**src/rtl/link_frame_rx.sv**
```systemverilog
// link_frame_rx
// Slave-side receiver for the link-port transport. Oversamples the SI line
// with the core clock, checks framing and even parity of each 43-bit frame
// (start, 40 payload bits LSB first, parity, stop), and presents the decoded
// pixel write and controller key word.
//
// Ports:
//   clk, reset_l          core clock, asynchronous active-low reset
//   enable                receiver enable (low forces idle, clears link state)
//   port_tran_si          raw asynchronous serial line, idles high
//   pixel_x_addr/_y_addr  last good frame X/Y address
//   pixel_shift           last good frame shift flag
//   pixel_brightness      last good frame brightness
//   cont_key              last good frame controller key word
//   frame_valid           one-cycle pulse, data outputs just updated
//   parity_err            one-cycle pulse, frame dropped on bad parity
//   framing_err           one-cycle pulse, frame dropped on low stop bit
//   link_active           a good frame was seen within LINK_TIMEOUT cycles
//
// State      | meaning
// -----------+--------------------------------------------------------
// IDLE       | waiting for a falling edge on the synchronized line
// START      | confirming the start bit at mid-bit
// DATA       | sampling the 40 payload bits
// PARITY     | sampling the parity bit
// STOP       | sampling the stop bit and committing / dropping the frame
// WAIT_HIGH  | after a framing error, waiting for the line to return high

module link_frame_rx #(
    parameter int CLKS_PER_BIT = 20,
    parameter int LINK_TIMEOUT = 1000000
) (
    input  logic        clk,
    input  logic        reset_l,
    input  logic        enable,
    input  logic        port_tran_si,
    output logic [9:0]  pixel_x_addr,
    output logic [9:0]  pixel_y_addr,
    output logic        pixel_shift,
    output logic [2:0]  pixel_brightness,
    output logic [15:0] cont_key,
    output logic        frame_valid,
    output logic        parity_err,
    output logic        framing_err,
    output logic        link_active
);

    localparam logic [7:0]  HALF       = 8'(CLKS_PER_BIT / 2);
    localparam logic [7:0]  LAST_PHASE = 8'(CLKS_PER_BIT - 1);
    localparam logic [19:0] TIMEOUT    = 20'(LINK_TIMEOUT);

    typedef enum logic [2:0] {
        IDLE,
        START,
        DATA,
        PARITY,
        STOP,
        WAIT_HIGH
    } state_t;

    state_t      state;
    logic        si_m;
    logic        si_s;
    logic        si_d;
    logic [7:0]  phase;
    logic [5:0]  bit_cnt;
    logic [39:0] shreg;
    logic        par_bit;
    logic [19:0] idle_cnt;

    logic        bit_sample;
    logic        parity_ok;
    logic        good_frame;

    // Synchronizer plus one extra stage for falling-edge detection.
    always_ff @(posedge clk or negedge reset_l) begin
        if (!reset_l) begin
            si_m <= 1'b1;
            si_s <= 1'b1;
            si_d <= 1'b1;
        end else begin
            si_m <= port_tran_si;
            si_s <= si_m;
            si_d <= si_s;
        end
    end

    assign bit_sample = (phase == LAST_PHASE);
    assign parity_ok  = ~(^shreg ^ par_bit);
    // Shared with the timeout logic so link_active rises together with frame_valid.
    assign good_frame = enable && (state == STOP) && bit_sample && si_s && parity_ok;

    always_ff @(posedge clk or negedge reset_l) begin
        if (!reset_l) begin
            state            <= IDLE;
            phase            <= 8'd0;
            bit_cnt          <= 6'd0;
            shreg            <= 40'd0;
            par_bit          <= 1'b0;
            pixel_x_addr     <= 10'd0;
            pixel_y_addr     <= 10'd0;
            pixel_shift      <= 1'b0;
            pixel_brightness <= 3'd0;
            cont_key         <= 16'd0;
            frame_valid      <= 1'b0;
            parity_err       <= 1'b0;
            framing_err      <= 1'b0;
        end else begin
            frame_valid <= 1'b0;
            parity_err  <= 1'b0;
            framing_err <= 1'b0;
            if (!enable) begin
                state   <= IDLE;
                phase   <= 8'd0;
                bit_cnt <= 6'd0;
            end else begin
                case (state)
                    IDLE: begin
                        if (si_d && !si_s) begin
                            state <= START;
                            phase <= 8'd0;
                        end
                    end
                    START: begin
                        if (phase == HALF) begin
                            phase   <= 8'd0;
                            bit_cnt <= 6'd0;
                            // A line already back high at mid start bit is a glitch.
                            state   <= si_s ? IDLE : DATA;
                        end else begin
                            phase <= phase + 8'd1;
                        end
                    end
                    DATA: begin
                        if (bit_sample) begin
                            phase <= 8'd0;
                            // Shift in at the top so the first bit ends up in bit 0.
                            shreg <= {si_s, shreg[39:1]};
                            if (bit_cnt == 6'd39) begin
                                state <= PARITY;
                            end else begin
                                bit_cnt <= bit_cnt + 6'd1;
                            end
                        end else begin
                            phase <= phase + 8'd1;
                        end
                    end
                    PARITY: begin
                        if (bit_sample) begin
                            phase   <= 8'd0;
                            par_bit <= si_s;
                            state   <= STOP;
                        end else begin
                            phase <= phase + 8'd1;
                        end
                    end
                    STOP: begin
                        if (bit_sample) begin
                            phase <= 8'd0;
                            if (!si_s) begin
                                framing_err <= 1'b1;
                                state       <= WAIT_HIGH;
                            end else if (!parity_ok) begin
                                parity_err <= 1'b1;
                                state      <= IDLE;
                            end else begin
                                pixel_x_addr     <= shreg[9:0];
                                pixel_y_addr     <= shreg[19:10];
                                pixel_shift      <= shreg[20];
                                pixel_brightness <= shreg[23:21];
                                cont_key         <= shreg[39:24];
                                frame_valid      <= 1'b1;
                                state            <= IDLE;
                            end
                        end else begin
                            phase <= phase + 8'd1;
                        end
                    end
                    WAIT_HIGH: begin
                        if (si_s) begin
                            state <= IDLE;
                        end
                    end
                    default: begin
                        state <= IDLE;
                    end
                endcase
            end
        end
    end

    // Link supervision: saturating count of cycles since the last good frame.
    always_ff @(posedge clk or negedge reset_l) begin
        if (!reset_l) begin
            idle_cnt    <= 20'd0;
            link_active <= 1'b0;
        end else if (!enable) begin
            idle_cnt    <= 20'd0;
            link_active <= 1'b0;
        end else if (good_frame) begin
            idle_cnt    <= 20'd0;
            link_active <= 1'b1;
        end else if (idle_cnt != TIMEOUT) begin
            idle_cnt <= idle_cnt + 20'd1;
            if (idle_cnt + 20'd1 == TIMEOUT) begin
                link_active <= 1'b0;
            end
        end else begin
            link_active <= 1'b0;
        end
    end

endmodule

```
**config.mk**
```make
export PLATFORM = asap7
export DESIGN_NAME = link_frame_rx
export DESIGN_NICKNAME = d
export VERILOG_FILES = /design/src/rtl/link_frame_rx.sv
export SDC_FILE = /design/constraint.sdc
export NUM_CORES = 1
export LEC_CHECK = 0
export BUFFER_PORTS_ARGS = -buffer_cell BUFx2_ASAP7_75t_R
export CAP_MARGIN = 15
export CORE_MARGIN = 2.5
export CORE_UTILIZATION = 49
export CORNER = TC
export CTS_CLUSTER_DIAMETER = 15
export DETAILED_ROUTE_END_ITERATION = 8
export PLACE_DENSITY = 0.73
export SETUP_SLACK_MARGIN = 40.0
export SYNTH_ARGS = -nofsm -noshare
export SYNTH_HDL_FRONTEND = slang
export SYNTH_SLANG_ARGS = --single-unit
```
**constraint.sdc**
```tcl
# times in ps, capacitances in fF
create_clock -name clk -period 1020 [get_ports clk]
set_clock_uncertainty 10 [all_clocks]
set_input_delay 0 -clock clk [delete_from_list [all_inputs] [get_ports clk]]
set_output_delay 0 -clock clk [all_outputs]
set_load 0.5 [all_outputs]
```
======== Word level (Yosys, flattened, before mapping) ========
Index checks and enable logic that the tools add are counted.
storage, ports and cells
  bits of input ports ..................... 4
  logic and storage cells ................. 102
  memory bits (read-only) ................. 0
  output and inout port bits .............. 44
  memory bits (writable) .................. 0
  register bits ........................... 125
  memories ................................ 0
  latch bits .............................. 0
cells by class
  magnitude comparators ................... 0
  add/sub/neg operators ................... 3
  div/mod/pow operators ................... 0
  multiply operators ...................... 0
  shift operators ......................... 0
  mux-type cells .......................... 42
  equality and inequality tests ........... 22
  reductions and logical operators ........ 15
  bitwise operators ....................... 2
operators with widths
  operator                                                                 number
  20-bit 2-to-1 mux                                                        3
  40-bit parity                                                            1
  8-bit 2-to-1 mux                                                         4
  3-bit 2-to-1 mux                                                         9
  6-bit 2-to-1 mux                                                         4
  3-bit inequality test, second input constant                             8
  8-bit case mux with 3 select lines                                       1
  20-bit by 1-bit adder with 20-bit output, second input constant          1
  20-bit equality test, second input constant                              1
  20-bit inequality test, second input constant                            1
  1-bit 2-to-1 mux                                                         18
  3-bit case mux with 6 select lines                                       1
  6-bit case mux with 2 select lines                                       1
  8-bit by 1-bit adder with 8-bit output, second input constant            1
  8-bit by 4-bit equality test with 1-bit output, second input constant    1
  8-bit by 5-bit equality test with 1-bit output, second input constant    1
  7-bit AND reduction                                                      1
  6-bit by 1-bit adder with 6-bit output, second input constant            1
  3-bit by 2-bit equality test with 1-bit output, second input constant    2
  3-bit equality test, second input constant                               2
  6-bit equality test, second input constant                               1
  3-bit by 1-bit inequality test with 1-bit output, second input constant  2
  3-bit AND reduction                                                      2
  1-bit logical AND                                                        5
  12 further kinds                                                         12

======== Depth between registers and ports, before layout ========
Gate-level depths: netlist (run 1).
  word-level depth ........................ 7
  mapped depth ............................ 10
  gate-level depth less buffers ........... 9

======== Least setup slack after synthesis (run 1) ========
Ideal clock, no wire load.
  path kind ............................... register to register
  start point ............................. register idle_cnt[0]
  end point ............................... register idle_cnt[19]
  buffers on the path ..................... 0
  clock period less this slack ............ 423.4 ps
  slack ................................... 596.6 ps
  data required time ...................... 988.2 ps
  cell stages (with the launch flop) ...... 9
  library setup time ...................... 21.8 ps
  arrival ................................. 391.6 ps
  cells stage by stage .................... DFFASRHQNx1 > OR5x1 > OR5x1 > OR2x2 > OR3x1 > OR3x1 > OR2x2 > OAI21x1 > AND4x2
between the ends
  longest elaborated chain between the ends .. 4
  elaborated cells between the ends (all ways) .. 6
  classes of those cells .................. add/sub (1); eq/ne (2); mux (3)
RTL lines
  element                                   RTL line  source
  from (decl)                               69        logic [19:0] idle_cnt;
  from (signal assigned)                    204       idle_cnt <= idle_cnt + 20'd1;
  20-bit by 1-bit adder with 20-bit output  204
  20-bit 2-to-1 mux                         203       end else if (idle_cnt != TIMEOUT) begin
  20-bit 2-to-1 mux                         200       end else if (good_frame) begin
  20-bit 2-to-1 mux                         197       end else if (!enable) begin
Several ways; a longest one is shown, not always the timed one. The select of a mux whose other input is x is not followed.
A chain may end at the register's enable or synchronous reset.

======== Worst setup path after layout (run 1) ========
  start point ............................. register shreg[8]
  end point ............................... register cont_key[2]
between the ends
  longest elaborated chain between the ends .. 4
RTL lines
  element                        RTL line  source
  from (decl)                    67        logic [39:0] shreg;
  from (signal assigned)         138       shreg <= {si_s, shreg[39:1]};
  40-bit parity                  89        assign parity_ok = ~(^shreg ^ par_bit);
  1-bit bitwise XOR              89
  1-bit inverter (no line)       -
  5-bit AND reduction (no line)  -
  to (signal assigned)           171       cont_key <= shreg[39:24];
  to (decl)                      41        output logic [15:0] cont_key,
Every way passes these cells.

==> results, run 1 <==
- The type of origin of the critical path is a flip-flop.
- In this run the power density over the cells is 2855 mW/mm^2.
- For this run, the number of Yosys warnings is 1.
- The final layout contains routed wiring with a total length of 1.598 mm.
- 48 I/O pins were placed.
- The count of nets left with antenna violations once routing finished came out at 0.
- The critical path in this run is classified as flip-flop to flip-flop.
- After clock tree synthesis, the repair step resized 0 gates.
- Derived from the worst setup path, the maximum achievable clock frequency is 1.644 GHz.
- The number of instances in the synthesized netlist is 589.
- The total count of hold-check failures in the final report was 0.
- Adding up every negative setup slack in the final design gives 0 ps.
- The number of diodes added for antenna fixing is 0.
- The first-pass iteration count of the detailed router is 3.
- The half-perimeter wire length after placement is 1.073 mm.
- Across every metal layer, demand over resource in global routing totals 5.811%.
- Dividing the synthesized area by the synthesized cell count gives 0.1564 um^2.
- The flow ran to the end, and the final reports show no timing, DRC or antenna violations.
- Entering global routing, the biggest net connects 89 pins.
- The number of buffers added on ports is 47.
- The maximum fanout along the worst path is 42.
- Once layout is complete, the cells apart from fillers number 877.
- The congestion estimate from routability-driven global placement came to 0.5234.
- STA classifies the critical path endpoint as a flip-flop.
- The clock passes through at most 2 buffers.
- Setup violations remaining at the end of the flow were counted as 0.
- TritonCTS built the clock tree.
- The floorplan step set the die width to 18.71 um.
- The number of nets in the layout is 773.
- The worst hold margin is 0.3431 ps.
- The layout has 903 filler cells.
- The cell sitting at the root of the clock tree is a BUFx4_ASAP7_75t_R.
- Once routing completed, OpenROAD measured the worst setup slack at 411.7 ps.
- The setup slack at placement is 424.8 ps.
- The sequential element share of the synthesized area is 51.43%.
- The signal arrival time at the worst endpoint is 653 ps.
- The overflow left after global routing is 0.
- The final period demand of the worst path is 608.3 ps.
- The first-pass GRT wire length is 2.698 mm.
- The total of flip-flops plus latches after synthesis is 125.
- The unique cell type count in the Yosys netlist is 27.
- The number of buffers inserted during clock tree synthesis is 17.
- At the worst endpoint, the required time is 1065 ps.
- The average wire length per cell after detail routing is 1.822 um.
- The number of vias per cell after detailed routing is 6.597.
- After clock tree synthesis, the clock-pin slew on the worst setup and hold paths is 14 ps.
- For this design the static power due to leakage is 90.51 nW.
- The maximum level of the CTS H-tree is 4.
- The floorplan has 50 rows.
- The reported max-cap violation count is 0.
- The final count of pins violating max slew is 0.
- The core outline area is 184.4 um^2.
- The slew at the pin closest to its max-slew limit is 256.1 ps.
- The routed via count is 5786.
- In the routed design, unresolved DRC markers number 0.
- The cell total after placement is 833.
- The total power draw is 0.3086 mW.
- The mapped netlist covers 92.13 um^2.
- At the later pin of the worst-skew pair, clock insertion delay measures 82 ps.
- Across the VDD grid, the largest voltage drop is 1.174 mV.
- The die covers 350.1 um^2.
- Cells with a size suffix above 1 make up 32.18% of the layout.
- The die is 18.71 um tall.
- The initial core utilization is 49.95%.
- The via count of the first global-routing pass was 5466.
- The number of sinks driven by the clock tree is 125.
- The class of the most critical hold timing path is input port to asynchronous set/reset pin.
- The area growth from synthesis to layout is 17.33%.
- In the finished design, the share of the clock period the worst path needs comes to 59.63%.
- The relative slew slack is 19.96%.
- The detailed router finished its first iteration with 131 violations.
- Setup repair after global routing left no endpoint under its margin.
## final timing paths
| kind | startpoint | to | slack (ps) | cells after the start |
|---|---|---|---|---|
| setup / recovery | shreg[8] | cont_key[2] | 412 | 9 |
| hold / removal | reset_l | parity_err | 0.3 | 7 |
| setup reg to reg | shreg[8] | cont_key[2] | 412 | 9 |
| hold reg to reg | si_m | si_s | 38 | 1 |
| max in group asynchronous | reset_l | si_m | 860 | 7 |
| min in group clk | port_tran_si | si_m | 12 | 7 |
## synth_stat cells
cell type                number  area (um^2)
DFFASRHQNx1_ASAP7_75t_R     125        47.39
AOI21x1_ASAP7_75t_R          79        9.215
INVx1_ASAP7_75t_R            72        3.149
OA21x2_ASAP7_75t_R           46        4.695
AND2x2_ASAP7_75t_R           45        3.937
XNOR2x2_ASAP7_75t_R          37        5.934
BUFx2_ASAP7_75t_R            26        1.895
NAND2x1_ASAP7_75t_R          24        2.100
AND3x1_ASAP7_75t_R           20        1.750
AND4x1_ASAP7_75t_R           19        1.939
OR2x2_ASAP7_75t_R            13        1.137
OR3x1_ASAP7_75t_R            12        1.050
AO21x1_ASAP7_75t_R           11       0.9623
AND5x1_ASAP7_75t_R           10        1.166
XOR2x2_ASAP7_75t_R           10        1.604
OAI21x1_ASAP7_75t_R           9        1.050
NOR2x1_ASAP7_75t_R            7       0.6124
OR4x1_ASAP7_75t_R             6       0.6124
BUFx3_ASAP7_75t_R             4       0.3499
OR5x1_ASAP7_75t_R             4       0.4666
OA211x2_ASAP7_75t_R           3       0.3499
AO22x1_ASAP7_75t_R            2       0.2624
AND4x2_ASAP7_75t_R            1       0.1166
AO32x1_ASAP7_75t_R            1       0.1166
INVx2_ASAP7_75t_R             1      0.05832
TIEHIx1_ASAP7_75t_R           1      0.04374
XNOR2x1_ASAP7_75t_R           1       0.1750
## per-stage QoR
| step | instance area, um^2 | utilization [%] |
|---|---|---|
| after detailed placement | 102.0 | 55.30 |
| after CTS | 108.1 | 58.61 |
| after floorplan | 97.55 | - |
| after global routing | 108.1 | 58.61 |
| final | 108.1 | 58.61 |
| after global placement | 102.0 | 55.30 |
## flip-flops by register name, indices dropped and copies added (netlist names), 3 cells and up
register / cells
shreg: 40
idle_cnt: 20
cont_key: 16
pixel_x_addr: 10
pixel_y_addr: 10
phase: 8
bit_cnt: 6
pixel_brightness: 3
state: 3
## final cells by class
| type | count | area, um^2 | share of cell area, % |
|---|---|---|---|
| inverter | 73 | 3.208 | 2.967 |
| multi-input combinational | 360 | 39.25 | 36.31 |
| tie | 125 | 5.468 | 5.058 |
| tap | 100 | 2.916 | 2.698 |
| timing repair buffer | 67 | 5.001 | 4.626 |
| clock buffer | 27 | 4.870 | 4.505 |
| sequential | 125 | 47.39 | 43.84 |
## logic make-up after synthesis
logic type | Yosys count | share of synthesized area (%)
compound gates | 151 | 18.07
xor+xnor | 48 | 8.372
buf+inv | 103 | 5.919
flops | 125 | 51.43
other cells | 1 | 0.04748
simple gates | 161 | 16.16
## where the power goes
part | internal, mW | leakage, nW | switching [mW]
registers | 0.116 | 23.2 | 0.00544
logic | 0.0166 | 60.2 | 0.0228
clock network | 0.0955 | 7.04 | 0.0523
total | 0.228 | 90.5 | 0.0806
## cells in the final DEF (no fill, tap or decap), drive strengths merged
master       n
NAND2       24
AO32         1
AND4        20
OAI21        9
INV         73
AND2        45
AND3        20
OR3         12
AOI21       79
XNOR2       38
AND5        10
NOR2         7
XOR2        10
OR2         13
AO22         2
AO21        11
TIEHI      125
OA21        46
OA211        3
OR4          6
BUF         94
OR5          4
DFFASRHQN  125
## layer usage
layer / global-route usage [%] / up-vias / routed length [um]
M6: 0 / 0 / 0
M1: - / 2186 / -
M4: 1.630 / 35 / 104
M2: 13.40 / 3292 / 637
M7: 0 / - / 0
M5: 1.386 / 0 / 24
M3: 11.85 / 273 / 832
## worst max-delay path, cell delays in order (launching register included)
cell                     delay, ps
DFFASRHQNx1_ASAP7_75t_R         73
XNOR2x2_ASAP7_75t_R             44
XNOR2x2_ASAP7_75t_R             30
XNOR2x2_ASAP7_75t_R             35
XNOR2x2_ASAP7_75t_R             30
XNOR2x2_ASAP7_75t_R             35
XNOR2x2_ASAP7_75t_R             91
OR2x2_ASAP7_75t_R               76
INVx2_ASAP7_75t_R              106
AOI21x1_ASAP7_75t_R             31
## timing repair
action | in CTS | in global routing
hold buffers | 17 | 0
hold endpoints to repair | 75 | 0
setup buffers | 0 | 0
(Power assumes the default switching activity.)
==> run 2: changes to the inputs <==
==> constraint.sdc (replaced) <==
# times in ps, capacitances in fF
create_clock -name clk -period 590 [get_ports clk]
set_clock_uncertainty 10 [all_clocks]
set_input_delay 0 -clock clk [delete_from_list [all_inputs] [get_ports clk]]
set_output_delay 0 -clock clk [all_outputs]
set_load 0.5 [all_outputs]
==> run 2 against run 1 <==
  * Hold slack gained 6.1 ps
  * Die area is the same
  * Critical path depth grew 1
  * Core utilization grew 0.30 points
  * Non-clock buffer count grew 2
  * Sequential power grew 74%
  * Flip-flop and latch count is the same
  * Cell count grew 0.80%
  * Power grew 76%
  * Critical endpoint is now pixel_brightness[0]
==> results, run 2 (synthesized netlist as in run 1, its figures left out) <==
- The flow ran to the end, and the final reports show no timing, DRC or antenna violations.
- The number of buffers added on ports is 47.
- Global routing finished with a remaining overflow of 0.
- For this block, the via count after detailed routing is 5839.
- At the worst endpoint, the required time is 641 ps.
- The fraction of final layout cells sized beyond drive strength 1 is 32.78%.
- The first-pass GRT wire length is 2.672 mm.
- The multi-input combinational cells in the finished layout cover a total of 39.25 um^2.
- The final period demand of the worst path is 500.2 ps.
- Across the run, the number of max-cap violations was 0.
- After detailed routing, the M3 layer carries 859 um of wire.
- Setup repair after global routing left no endpoint under its margin.
- The register with the most flip-flops in the final layout is shreg.
- In this run the deepest clock path goes through 2 buffers.
- In this run, the number of DRC markers left after iteration 0 of detailed routing was 78.
- The final count of pins violating max slew is 0.
- The share of total power dissipated in sequential elements is 38.5%.
- The first-pass iteration count of the detailed router is 4.
- The worst register-to-register path has a depth of 10.
- The average wire length per cell after detail routing is 1.825 um.
- The register with the most flip-flops in the layout has 40 of them.
- The type of destination of the critical path is a flip-flop.
- Across the VDD grid, the largest voltage drop is 1.700 mV.
- TritonCTS built the clock tree.
- The library cells used most frequently in the layout, excluding fill and tap cells, are 125 x DFFASRHQNx1_ASAP7_75t_R, 125 x TIEHIx1_ASAP7_75t_R, 79 x AOI21x1_ASAP7_75t_R, 72 x INVx1_ASAP7_75t_R, 62 x BUFx2_ASAP7_75t_R.
- The clock reaches the later pin of the worst-skew pair after 85 ps.
- The placed instances occupy a cell area of 102.3 um^2.
- The path type of the worst setup path is flip-flop to flip-flop.
- The via count of the first global-routing pass is 5471.
- The die is 18.71 um wide.
- Compared with the post-synthesis result, the final layout area differs by 17.93%.
- The count of filler cells inserted in the layout is 924.
- For the worst setup path, the data arrival time is 551 ps.
- The largest registers in the layout are shreg x40, idle_cnt x20, cont_key x16.
- The number of vias per cell after detailed routing is 6.605.
- Combinational logic is responsible for 12.4% of the overall power.
- In this run the core area contains 50 standard-cell rows.
- The total count of hold-check failures in the final report was 0.
- The total wire length is 1.613 mm.
- Based on the critical path, the design can be clocked at up to 1.999 GHz.
- In this run the standard cell core region covers 184.4 um^2.
- The routed length on M4 is 111 um.
- The global router's overall resource usage is 5.748%.
- Dividing the final minimum period by the clock period gives 84.78%.
- The endpoint identified for the worst register-to-register timing path is pixel_brightness[0].
- In this run the worst path has a maximum fanout of 31.
- After routing the design area is 108.7 um^2.
- Entering global routing, the biggest net connects 55 pins.
- After clock tree synthesis, the clock-pin slew on the worst setup and hold paths is 14 ps.
- Of the total power, the share spent switching nets is 27.81%.
- The half-perimeter wire length after placement is 1.101 mm.
- The initial core utilization is 49.95%.
- In this run the post-CTS setup repair buffer count came out at 0.
- The clock net in this run drives a total of 125 sinks.
- For this run, design rule violations remaining after detail routing come to 0.
- For the pin with the worst max-slew slack, the measured transition is 257.0 ps.
- The type of origin of the critical path is a flip-flop.
- The cell at the root of the clock tree is BUFx4_ASAP7_75t_R.
- In the final timing run, aggregate negative setup slack is 0 ps.
- Summing all flip-flop and latch instances after layout gives 47.39 um^2.
- The number of buffers inserted during clock tree synthesis is 17.
- In this run, post-CTS repair resized a total of 0 instances.
- In this run the power spent charging and discharging nets is 0.1515 mW.
- The class of the most critical hold timing path is input port to asynchronous set/reset pin.
- The number of primary I/O pins is 48.
- The worst register-to-register path begins at shreg[18].
- The count of nets left with antenna violations once routing finished came out at 0.
- The die footprint is 350.1 um^2.
- The internal power of the cells is 0.3931 mW.
- In the final design database the tool counted 775 nets.
- The static leakage power is 91.61 nW.
- The clock tree synthesis step divided the H-tree into 4 levels.
- The global placement routability congestion is 0.5110.
- 0 antenna diodes ended up in the layout.
- Dividing total power by cell area gives a power density of 5013 mW/mm^2.
- Setup violations remaining at the end of the flow were counted as 0.
- The height of the die is 18.71 um.
- Per report_power, the clock group accounts for 49.1% of the total.
- The worst-case register-to-register setup slack is 90 ps.
- The detailed router put a total of 612 um of wire on M2.
- Headroom to the max-slew limit came out at 19.68%.
-- run 2: through the flow --
stage	worst slack [ps]	total power, mW	utilization, %	std cells	hold WS, ps
after floorplan	166.6	0.2702	-	713	-36.67
after global placement	102.5	0.2781	55.49	837	-4.259
after detailed placement	95.23	0.2789	55.49	837	-4.432
after CTS	96.76	0.5462	58.91	884	7.559
after global routing	81.60	0.5598	58.91	884	8.268
final	89.82	0.5447	58.91	884	6.436
-- run 2: power groups by stage --
stage | combinational [mW] | clock (mW) | sequential (mW)
global placement | 0.0645 | 0 | 0.214
detailed placement | 0.0652 | 0 | 0.214
floorplan | 0.0614 | 0 | 0.209
global route | 0.0719 | 0.278 | 0.210
finish | 0.0675 | 0.268 | 0.210
CTS | 0.0673 | 0.269 | 0.209
-- run 2: how the worst max path moves through the flow --
stage / slack (ps) / end / cells past startpoint / startpoint
4_1_cts: 97 / pixel_brightness[0] / 10 / shreg[18]
2_1_floorplan: 167 / idle_cnt[19] / 8 / idle_cnt[0]
3_3_place_gp: 103 / cont_key[7] / 10 / shreg[18]
5_1_grt: 82 / pixel_brightness[0] / 10 / shreg[18]
3_5_place_dp: 95 / cont_key[9] / 10 / shreg[18]
6_report: 90 / pixel_brightness[0] / 10 / shreg[18]
-- run 2: cell type report --
cell class              instances  share of cell area (%)
inverters                      73                   2.952
clock buffers                  24                   4.240
multi-input cells             360                   36.12
well taps                     100                   2.684
tie cells                     125                   5.032
flip-flops and latches        125                   43.61
clock inverters                 8                  0.5636
repair buffers                 69                   4.791
-- run 2: worst max-delay path: stages (launching register included) --
cell,delay [ps]
DFFASRHQNx1_ASAP7_75t_R,78
XOR2x2_ASAP7_75t_R,45
XNOR2x2_ASAP7_75t_R,35
XNOR2x2_ASAP7_75t_R,28
XNOR2x2_ASAP7_75t_R,31
XNOR2x2_ASAP7_75t_R,36
XNOR2x2_ASAP7_75t_R,30
OR2x2_ASAP7_75t_R,49
INVx2_ASAP7_75t_R,49
BUFx6f_ASAP7_75t_R,49
AOI21x1_ASAP7_75t_R,21
-- run 2: per-layer routing --
metal  global-route usage [%]  share of wire (%)
M2                      12.75                 38
M3                      12.13                 53
M4                      1.687                6.9
M5                      1.305                1.8
M6                          0                  0
M7                          0                  0
-- run 2: what timing repair did --
item | in CTS | in global routing
endpoints found under the hold margin | 81 | 0
hold buffers | 15 | 0
endpoints found under the setup margin | 0 | 0
